File: src/rtl/tdc_pkg.sv
// Shared types and helpers for the TDC launch/capture controller.
package tdc_pkg;

    localparam int TDC_N_DEFAULT = 64;

    typedef enum logic [2:0] {
        ST_IDLE,
        ST_LAUNCH,
        ST_SAMPLE,
        ST_ENCODE,
        ST_HOLD,
        ST_DRAIN
    } tdc_cap_state_t;

    // Width that can hold every count from 0 up to and including n.
    function automatic int tdc_out_w(input int n);
        return $clog2(n) + 1;
    endfunction

endpackage

File: src/rtl/tdc_therm_encoder.sv
// Thermometer-to-binary encoder for the TDC tap snapshot.
// TDC_BUBBLE_FIX_EN selects a bubble-tolerant popcount; otherwise a priority encoder.
module tdc_therm_encoder
    import tdc_pkg::*;
#(
    parameter int N     = TDC_N_DEFAULT,
    parameter int OUT_W = tdc_out_w(N)
) (
    input  logic [N-1:0]     therm_i,
    output logic [OUT_W-1:0] count_o
);

`ifdef TDC_BUBBLE_FIX_EN
    // Counting every set tap absorbs isolated bubbles in the code.
    always_comb begin
        count_o = '0;
        for (int i = 0; i < N; i++) begin
            count_o = count_o + OUT_W'(therm_i[i]);
        end
    end
`else
    // The highest set tap wins; later iterations override earlier ones.
    always_comb begin
        count_o = '0;
        for (int i = 0; i < N; i++) begin
            if (therm_i[i]) begin
                count_o = OUT_W'(i + 1);
            end
        end
    end
`endif

endmodule

File: src/rtl/tdc_capture.sv
// Launch-and-capture controller: fires the delay line, double-registers the taps,
// encodes them and hands the count downstream. Encoder style set by TDC_BUBBLE_FIX_EN.
module tdc_capture
    import tdc_pkg::*;
#(
    parameter int N     = TDC_N_DEFAULT,
    parameter int OUT_W = tdc_out_w(N)
) (
    input  logic             clk,
    input  logic             rst_n,
    input  logic             start_i,
    output logic             pulse_o,
    input  logic [N-1:0]     taps_i,
    output logic [OUT_W-1:0] meas_o,
    output logic             overflow_o,
    output logic             valid_o,
    input  logic             ready_i,
    output logic             busy_o
);

    tdc_cap_state_t   state;
    logic [N-1:0]     cap1;
    logic [N-1:0]     cap2;
    logic [OUT_W-1:0] enc_count;

    // Only cap2 reaches the encoder; cap1 is allowed to go metastable.
    tdc_therm_encoder #(
        .N     (N),
        .OUT_W (OUT_W)
    ) u_encoder (
        .therm_i (cap2),
        .count_o (enc_count)
    );

    always_ff @(posedge clk or negedge rst_n) begin
        if (!rst_n) begin
            state      <= ST_IDLE;
            cap1       <= '0;
            cap2       <= '0;
            pulse_o    <= 1'b0;
            meas_o     <= '0;
            overflow_o <= 1'b0;
            valid_o    <= 1'b0;
            busy_o     <= 1'b0;
        end else begin
            case (state)
                ST_IDLE: begin
                    if (start_i) begin
                        pulse_o <= 1'b1;
                        busy_o  <= 1'b1;
                        state   <= ST_LAUNCH;
                    end
                end
                ST_LAUNCH: begin
                    cap1  <= taps_i;
                    state <= ST_SAMPLE;
                end
                ST_SAMPLE: begin
                    cap2  <= cap1;
                    state <= ST_ENCODE;
                end
                ST_ENCODE: begin
                    meas_o     <= enc_count;
                    overflow_o <= cap2[N-1];
                    valid_o    <= 1'b1;
                    pulse_o    <= 1'b0;
                    state      <= ST_HOLD;
                end
                ST_HOLD: begin
                    if (valid_o && ready_i) begin
                        valid_o <= 1'b0;
                        state   <= ST_DRAIN;
                    end
                end
                ST_DRAIN: begin
                    // Stay here until the line has emptied so the next launch starts clean.
                    cap1 <= taps_i;
                    cap2 <= cap1;
                    if (cap2 == '0) begin
                        busy_o <= 1'b0;
                        state  <= ST_IDLE;
                    end
                end
                default: begin
                    pulse_o <= 1'b0;
                    valid_o <= 1'b0;
                    busy_o  <= 1'b0;
                    state   <= ST_IDLE;
                end
            endcase
        end
    end

endmodule

File: config.mk
export PLATFORM = asap7
export DESIGN_NAME = tdc_capture
export DESIGN_NICKNAME = d
export VERILOG_FILES = /design/src/rtl/tdc_pkg.sv /design/src/rtl/tdc_therm_encoder.sv /design/src/rtl/tdc_capture.sv
export SDC_FILE = /design/constraint.sdc
export NUM_CORES = 1
export LEC_CHECK = 0
export BUFFER_PORTS_ARGS = -buffer_cell BUFx2_ASAP7_75t_R
export CAP_MARGIN = 20
export CORE_MARGIN = 1
export CORE_UTILIZATION = 45
export CORNER = TC
export DETAILED_ROUTE_END_ITERATION = 8
export PLACE_DENSITY = 0.68
export SETUP_SLACK_MARGIN = 20.0
export SLEW_MARGIN = 30
export SYNTH_ARGS = -nofsm -noshare
export SYNTH_HDL_FRONTEND = slang
export SYNTH_SLANG_ARGS = --single-unit
File: constraint.sdc
# times in ps, capacitances in fF
create_clock -name clk -period 370 [get_ports clk]
set_input_delay 18.5 -clock clk [delete_from_list [all_inputs] [get_ports clk]]
set_output_delay 18.5 -clock clk [all_outputs]
set_load 5 [all_outputs]
# Word level (Yosys, flattened, before mapping)
# Cells that the tools add are included.
# totals
regBits,142
wordCells,105
# classes
bitwise,3
reduce_logical,12
n_eq_ne,8
mux,74
# op_table
op,n
6-bit two-way mux,32
5-bit two-way mux,16
64-bit logical NOT,1
4-bit two-way mux,8
3-bit two-way mux,7
3-bit case mux with 6 select lines,1
4-bit OR reduction,3
7-bit two-way mux,1
"3-bit by 2-bit equality test with 1-bit output, second input constant",2
"3-bit equality test, second input constant",2
"2-bit != test, second input constant",3
1-bit case mux with 3 select lines,2
3-bit AND reduction,2
1-bit two-way mux,4
2-bit two-way mux,2
2-bit AND reduction,2
2-bit OR reduction,2
"3-bit by 1-bit equality test with 1-bit output, second input constant",1
3-bit logical NOT,1
1-bit NOT,3
1-bit case mux with 2 select lines,1
1-bit logical AND,1

# Logic depth before layout (Yosys ltp)
# Gate-level depths: netlist (run 1).
# logic_depth
depth_word,64
depth_mapped,12
mapped_depth_nobuf,12

# Cells and area by module
# From an unflattened synthesis (run 1), not the netlist that was laid out.
# unflattened
hier_cells,720
area_unflattened_um2,103.853
# by_module_without_submodules
module,n_inst,cells_per_inst,area_per_inst_um2,seq_area_each_um2
tdc_capture,1,567,90.483,53.829
tdc_therm_encoder,1,153,13.370,0.000

# Worst setup path after synthesis (run 1)
# Ideal clock, no wire load.
# synth_path
path_type,flip-flop to flip-flop
startpoint,reg cap2[2]
endpoint,reg meas_o[1]
setup_ps,18.7
t_required_ps,351.3
n_path_buf,0
setup_slack_ps,-23.8
path_stages_with_launch,13
synth_period_minus_slack_ps,393.8
arrival_ps,375.1
path_cell_list,DFFASRHQNx1 -> AND2x4 -> OA211x2 -> OA211x2 -> OA211x2 -> OA211x2 -> OA211x2 -> OA211x2 -> OA211x2 -> OAI21x1 -> AO21x1 -> AO21x1 -> AO21x2
# synth_via
elab_chain_cells,62
# synth_rtl
item,line,source
start: declaration,tdc_capture.sv:23,logic [N-1:0] cap2;
start signal: assignment,tdc_capture.sv:59,cap2 <= cap1;
start signal: assignment,tdc_capture.sv:78,cap2 <= cap1;
2-bit two-way mux,tdc_therm_encoder.sv:26,if (therm_i[i]) begin
3-bit two-way mux (4 in a row),tdc_therm_encoder.sv:26,
4-bit two-way mux (8 in a row),tdc_therm_encoder.sv:26,
5-bit two-way mux (16 in a row),tdc_therm_encoder.sv:26,
6-bit two-way mux (32 in a row),tdc_therm_encoder.sv:26,
7-bit two-way mux,tdc_therm_encoder.sv:26,
end signal: assignment,tdc_capture.sv:63,meas_o <= enc_count;
end: declaration,tdc_capture.sv:14,"output logic [OUT_W-1:0] meas_o,"
# Every way passes these cells.
# A chain may end at the register's enable or synchronous reset.

# Final worst setup path (run 1)
# Ends and elaborated chain as after synthesis.

==> results.md, run 1 <==
* Status: finished with violations
* Violated checks: negative setup slack
* Worst stage delay on the critical path at 64 ps
* Die area at 280 sq um
* Final hold vios at 0
* Worst-Skew Late Latency at 85 ps
* Slew margin rel. at 0.307
* Slew at the pin closest to its max-slew limit at 222 ps
* Fin worst setup slack at -29.6 ps
* Final setup violating endpoints at 1
* Worst Clk Skew at 5.46 ps
* F_max at 2500 MHz
* CP cell instances: AND2x4 -> OA211x2 -> OA211x2 -> OA211x2 -> OA211x2 -> OA211x2 -> OA211x2 -> OA211x2 -> OAI21x1 -> AO21x1 -> AO21x1 -> AO21x2
* Area growth, synth to finish at 39.3%
* Syn. warnings at 1
* Cells after Synth at 632
* Total GRT Usage at 0.0889
* WL/cell at 1.62 um
* Largest net degree at the start of global routing at 81
* CP dominant cell by count: OA211x2
* Peak supply drop at 9.19 mV
* Crit-path slowest cell: DFFASRHQNx1
* Crit path required time at 435 ps
* Syn avg cell area at 0.154 sq um
* Endpoint class of the critical path: register
* Worst Hold Path EP: cap1[12]$_DFFE_PN0P_
* Drt initial violations at 112
* Final Util at 0.635
* Die H at 16.7 um
* Critical path peak fanout at 2
* H-tree Lvls at 4
* Global-route wire length before repair at 3310 um
* Post-DP HPWL at 1260 um
* Hold Path Depth at 5
* Critical Path Source Type: register
* WL final at 1960 um
* Post-synthesis cell type count at 24
* RR Startpoint: cap2[2]$_DFFE_PN0P_
* Max-cap violation count at 0
* Vias in the first global route at 7,331
* Antenna Nets Post-Route at 0
* Inserted Clock Buffers at 17
* Pwr/cell area at 20,300 mW/mm^2
* Area of the multi-input gates at 39.9 sq um
* Crit share post-route at 1.08
* Grt ovf at 0
* Power Total at 2760 uW
* Post-synthesis cell area at 97.6 sq um
* Share of cells above drive strength 1 at 0.429
* CTS root buf: BUFx4
* Setup TNS at -29.6 ps
* Reg-to-reg setup timing slack at -30 ps
* CTS clk-pin slew, worst paths at 16 ps
* FFs w/ async S/R, synth at 1.00
* Worst Path Arrival at 465 ps
* Worst Setup Path Type: reg -> reg
* Row cnt at 54
* Ant diodes at 0
* Worst R2R Path Depth at 12
* Remaining DRCs at 0
* Die Wd at 16.7 um
* Static leakage at 0.0924 uW
* CTS tree: built
* DR vias at 7,405
* I/O pins at 79
* Hold_sp: taps_i[12]
* Synth Flop Type: DFFASRHQNx1
* Critical R2R Capture: meas_o[1]$_DFFE_PN0P_
* Worst min path class: in -> reg
* Nets at 1,159
* Initial Util at 0.456
* Register area at 53.5 sq um
* Core area at 214 sq um
* Clk buf depth at 2
* Seq/Total Area, Yosys at 0.548
* Final min period at 400 ps
* Slew Viols, Final at 0
* DR vias/cell at 6.11
* Synthesized flop and latch total at 141
* RePlAce Congestion at 0.538
* Clock sink count at 141
* RSZ-0062 raised after global routing: true
* IO buf count at 78
* Fill cell count at 1,064
* Drt pass-1 iters at 3
-- critical path: cells and delay by family, from the launching register on --
kind	cells	cell delay, ps
AO/OA/AOI/OAI	11	290
flip-flops	1	64
AND/OR/NAND/NOR	1	27
-- synthesized netlist by cell type (all sizes together), types with 3 or more instances --
cell type | number | area, sq um
AOI21 | 49 | 5.72
OA21 | 34 | 3.47
AND2 | 52 | 4.61
AND5 | 12 | 1.40
AO21 | 85 | 7.45
BUF | 33 | 2.41
OAI21 | 11 | 1.28
NOR2 | 68 | 5.95
NAND2 | 42 | 3.67
AND3 | 12 | 1.05
OR3 | 3 | 0.262
AND4 | 19 | 1.97
DFFASRHQN | 141 | 53.5
OA211 | 15 | 1.75
INV | 48 | 2.10
-- routing by layer --
metal | wire, um | vias to the layer above | track usage
M7 | 0 | - | 0
M6 | 0 | 0 | 0
M5 | 47 | 0 | 0.0223
M4 | 138 | 55 | 0.0278
M3 | 1040 | 324 | 0.187
M2 | 736 | 4111 | 0.198
M1 | - | 2915 | -
-- placed cells by master, fill, tap and decap left out, types with 3 or more instances in the layout --
master and instances:
DFFASRHQNx1 141, TIEHIx1 141, NAND2x1 42, OR3x1 3
INVx5 4, INVx1 47, AND2x2 51, OA21x2 34
OAI21x1 11, OA211x2 15, BUFx6f 4, AND4x1 17
NOR2x1 68, BUFx10 19, AO21x1 84, AND5x1 11
AOI21x1 49, AND3x1 11, BUFx3 40, BUFx2 287
-- report_power, final --
part           internal (uW)  switching, uW  total, uW
Combinational            687            609       1300
Clock                    254            192        446
Sequential               803            218       1020
Total                   1740           1020       2760
-- worst max-delay path by stage --
| stage | start | endpoint | slack, ps | cells after the start |
|---|---|---|---|---|
| global route | cap2[1]$_DFFE_PN0P_ | meas_o[1]$_DFFE_PN0P_ | -40 | 12 |
| floorplan | cap2[2]$_DFFE_PN0P_ | meas_o[1]$_DFFE_PN0P_ | -24 | 12 |
| CTS | cap2[2]$_DFFE_PN0P_ | meas_o[1]$_DFFE_PN0P_ | -31 | 12 |
| global placement | cap2[2]$_DFFE_PN0P_ | meas_o[1]$_DFFE_PN0P_ | -32 | 12 |
| finish | cap2[2]$_DFFE_PN0P_ | meas_o[1]$_DFFE_PN0P_ | -30 | 12 |
| detailed placement | cap2[2]$_DFFE_PN0P_ | meas_o[1]$_DFFE_PN0P_ | -34 | 12 |
-- layout make-up --
class / count / share of cell area
tap: 108 / 0.0232
timing repair buffer: 333 / 0.188
multi-input combinational: 409 / 0.293
sequential: 141 / 0.393
tie: 141 / 0.0454
clock inverter: 9 / 0.00955
clock buffer: 22 / 0.0319
inverter: 48 / 0.0156
-- logic make-up after synthesis --
logic type,Yosys count,share of synthesized area
and+or+nand+nor,208,0.194
AOI/OAI and AO/OA,201,0.212
DFF,141,0.548
buffers and inverters,81,0.0462
other,1,0.000448
-- flip-flops by register name, summed over array words and instances, names as in the netlist --
signal,cells
busy_o,1
cap1,64
cap2,64
meas_o,7
pulse_o,1
state,3
valid_o,1
-- through the flow --
stage          area [sq um]  instances  hold WS, ps  setup WS [ps]
6_report                136       1211         3.96          -29.6
5_1_grt                 136       1211      0.00681          -40.2
4_1_cts                 135       1201         1.16          -30.6
3_5_place_dp            114        962         17.3          -33.6
3_3_place_gp            114        962         17.6          -32.2
2_1_floorplan           104        772        -2.66          -23.8
-- timing repair --
action	CTS	global route
hold buffers	202	8
setup endpoints to repair	4	5
hold endpoints to repair	207	8
pin swaps	11	3
gates resized for setup	1	3
setup buffers	6	2
(Power assumes the default switching activity.)
==> run 2, diff against run 1 <==
--- a/config.mk
+++ b/config.mk
@@ -7,11 +7,13 @@
 export LEC_CHECK = 0
 export BUFFER_PORTS_ARGS = -buffer_cell BUFx2_ASAP7_75t_R
 export CAP_MARGIN = 20
+export CELL_PAD_IN_SITES_DETAIL_PLACEMENT = 1
+export CELL_PAD_IN_SITES_GLOBAL_PLACEMENT = 1
 export CORE_MARGIN = 1
-export CORE_UTILIZATION = 45
+export CORE_UTILIZATION = 44
 export CORNER = TC
 export DETAILED_ROUTE_END_ITERATION = 8
-export PLACE_DENSITY = 0.68
+export PLACE_DENSITY_LB_ADDON = 0.1
 export SETUP_SLACK_MARGIN = 20.0
 export SLEW_MARGIN = 30
 export SYNTH_ARGS = -nofsm -noshare
==> run 2 against run 1 <==
  * Worst setup slack worse by 3.2 ps
  * Combinational power about the same
  * Cell count decreased by 0.74%
  * Highest routed layer unchanged
  * Sequential share of layout area is 0.40 points higher
  * Clock skew rose by 0.50 ps
  * The flow still finishes with violations (negative setup slack)
  * First-iteration DRC count is 61% higher
==> results.md, run 2 (synthesis gave the netlist of run 1 again) <==
* Status: finished with violations
* Violated checks: negative setup slack
* Worst Path Arrival at 467 ps
* Non-Filler Instances at 1,202
* CTS tree: built
* Drt pass-1 iters at 4
* Final hold vios at 0
* Die Wd at 16.9 um
* Crit path required time at 434 ps
* Regs by FF count: cap1 x64, cap2 x64, meas_o x7
* WL final at 2260 um
* Power Total at 2760 uW
* Slew Viols, Final at 0
* Critical path peak fanout at 2
* Initial Util at 0.451
* Worst Clk Skew at 5.96 ps
* Drt initial violations at 180
* Internal power at 1710 uW
* Register area at 53.5 sq um
* Vias in the first global route at 7,689
* Final min period at 403 ps
* Final Hold Slack at 4.59 ps
* CTS clk-pin slew, worst paths at 18 ps
* I/O pins at 79
* Inserted Clock Buffers at 17
* Die H at 16.9 um
* Setup TNS at -32.8 ps
* Static leakage at 0.0913 uW
* Power share of the combinational group at 0.472
* Pwr/cell area at 20,500 mW/mm^2
* Clock sink count at 141
* IO buf count at 78
* Final Util at 0.621
* Worst min path class: in -> reg
* Grt ovf at 0
* H-tree Lvls at 4
* Antenna Nets Post-Route at 0
* Endpoint class of the critical path: register
* Area of the multi-input gates at 39.9 sq um
* Share of cells above drive strength 1 at 0.424
* DR vias/cell at 6.32
* Crit share post-route at 1.09
* Global-route wire length before repair at 3710 um
* Fill cell count at 1,622
* Nets at 1,149
* Die area at 285 sq um
* Peak supply drop at 6.87 mV
* Post-DP HPWL at 1390 um
* Largest net degree at the start of global routing at 85
* Final setup violating endpoints at 1
* Worst Setup Path Type: reg -> reg
* Hold Path Depth at 5
* Clock power frac at 0.154
* DR vias at 7,599
* Slew at the pin closest to its max-slew limit at 209 ps
* Slew margin rel. at 0.346
* Core area at 217 sq um
* Clk buf depth at 2
* Commonest non-fill, non-tap cell in the layout: BUFx2
* Total GRT Usage at 0.100
* F_max at 2480 MHz
* Placed cells at 960
* Row cnt at 54
* Worst R2R Path Depth at 12
* Sequential share of power at 0.374
* RSZ-0062 raised after global routing: true
* Sw Ratio at 0.378
* RePlAce Congestion at 0.564
* Remaining DRCs at 0
* NetSw at 1040 uW
* Max-cap violation count at 0
* Worst-Skew Late Latency at 85 ps
* Fin worst setup slack at -32.8 ps
* CTS root buf: BUFx4
* WL/cell at 1.88 um
* Highest-count cells in the layout ignoring fill and taps: 278 x BUFx2, 141 x DFFASRHQNx1, 141 x TIEHIx1, 84 x AO21x1, 68 x NOR2x1
* Critical Path Source Type: register
* Ant diodes at 0
* Area growth, synth to finish at 37.9%
-- run 2: final timing paths --
path                       slack, ps                    end                start
max                              -33  meas_o[1]$_DFFE_PN0P_  cap2[1]$_DFFE_PN0P_
min                                5   cap1[34]$_DFFE_PN0P_           taps_i[34]
max reg2reg                      -33  meas_o[1]$_DFFE_PN0P_  cap2[1]$_DFFE_PN0P_
min reg2reg                       55    cap2[0]$_DFFE_PN0P_  cap1[0]$_DFFE_PN0P_
max in group asynchronous        295   cap2[47]$_DFFE_PN0P_                rst_n
min in group asynchronous         11   cap2[32]$_DFFE_PN0P_                rst_n
-- run 2: metrics by stage --
step | setup WS [ps] | cell area, sq um
after floorplan | -23.8 | 104
after global placement | -32.6 | 114
after detailed placement | -36.3 | 114
after CTS | -33.9 | 134
after global routing | -40.4 | 135
final | -32.8 | 135
-- run 2: critical path: stages, from the launching register on --
cell	delay, ps
DFFASRHQNx1	63
AND2x4	26
OA211x2	32
OA211x2	32
OA211x2	32
OA211x2	32
OA211x2	32
OA211x2	32
OA211x2	33
OAI21x1	12
AO21x1	18
AO21x1	18
AO21x2	20
-- run 2: area by class of cell --
type                            count  area share
Timing Repair Buffer              323       0.185
Clock buffer                       20      0.0284
Inverter                           48      0.0157
Clock inverter                     12     0.00791
Multi-Input combinational cell    409       0.296
Sequential cell                   141       0.397
Tap cell                          108      0.0234
Tie cell                          141      0.0458
-- run 2: timing repair --
item / in CTS / in global routing
setup buffers: 3 / 6
hold buffers: 201 / 0
hold endpoints to repair: 137 / 0
pin swaps: 8 / 9
endpoints found under the setup margin: 5 / 6
-- run 2: layer usage --
metal / vias to the layer above / wire (um) / global-route usage / share of wire
M6: 0 / 0 / 0 / 0
M1: 2896 / - / - / -
M4: 61 / 123 / 0.0255 / 0.054
M5: 0 / 56 / 0.0226 / 0.025
M2: 4345 / 843 / 0.218 / 0.37
M7: - / 0 / 0 / 0
M3: 297 / 1240 / 0.221 / 0.55
-- run 2: power groups by stage --
stage	Clock [uW]	Sequential (uW)	Combinational [uW]
2_1_floorplan	0	1020	905
3_3_place_gp	0	1030	1080
3_5_place_dp	0	1040	1100
4_1_cts	425	1030	1280
5_1_grt	441	1050	1370
6_report	423	1030	1300
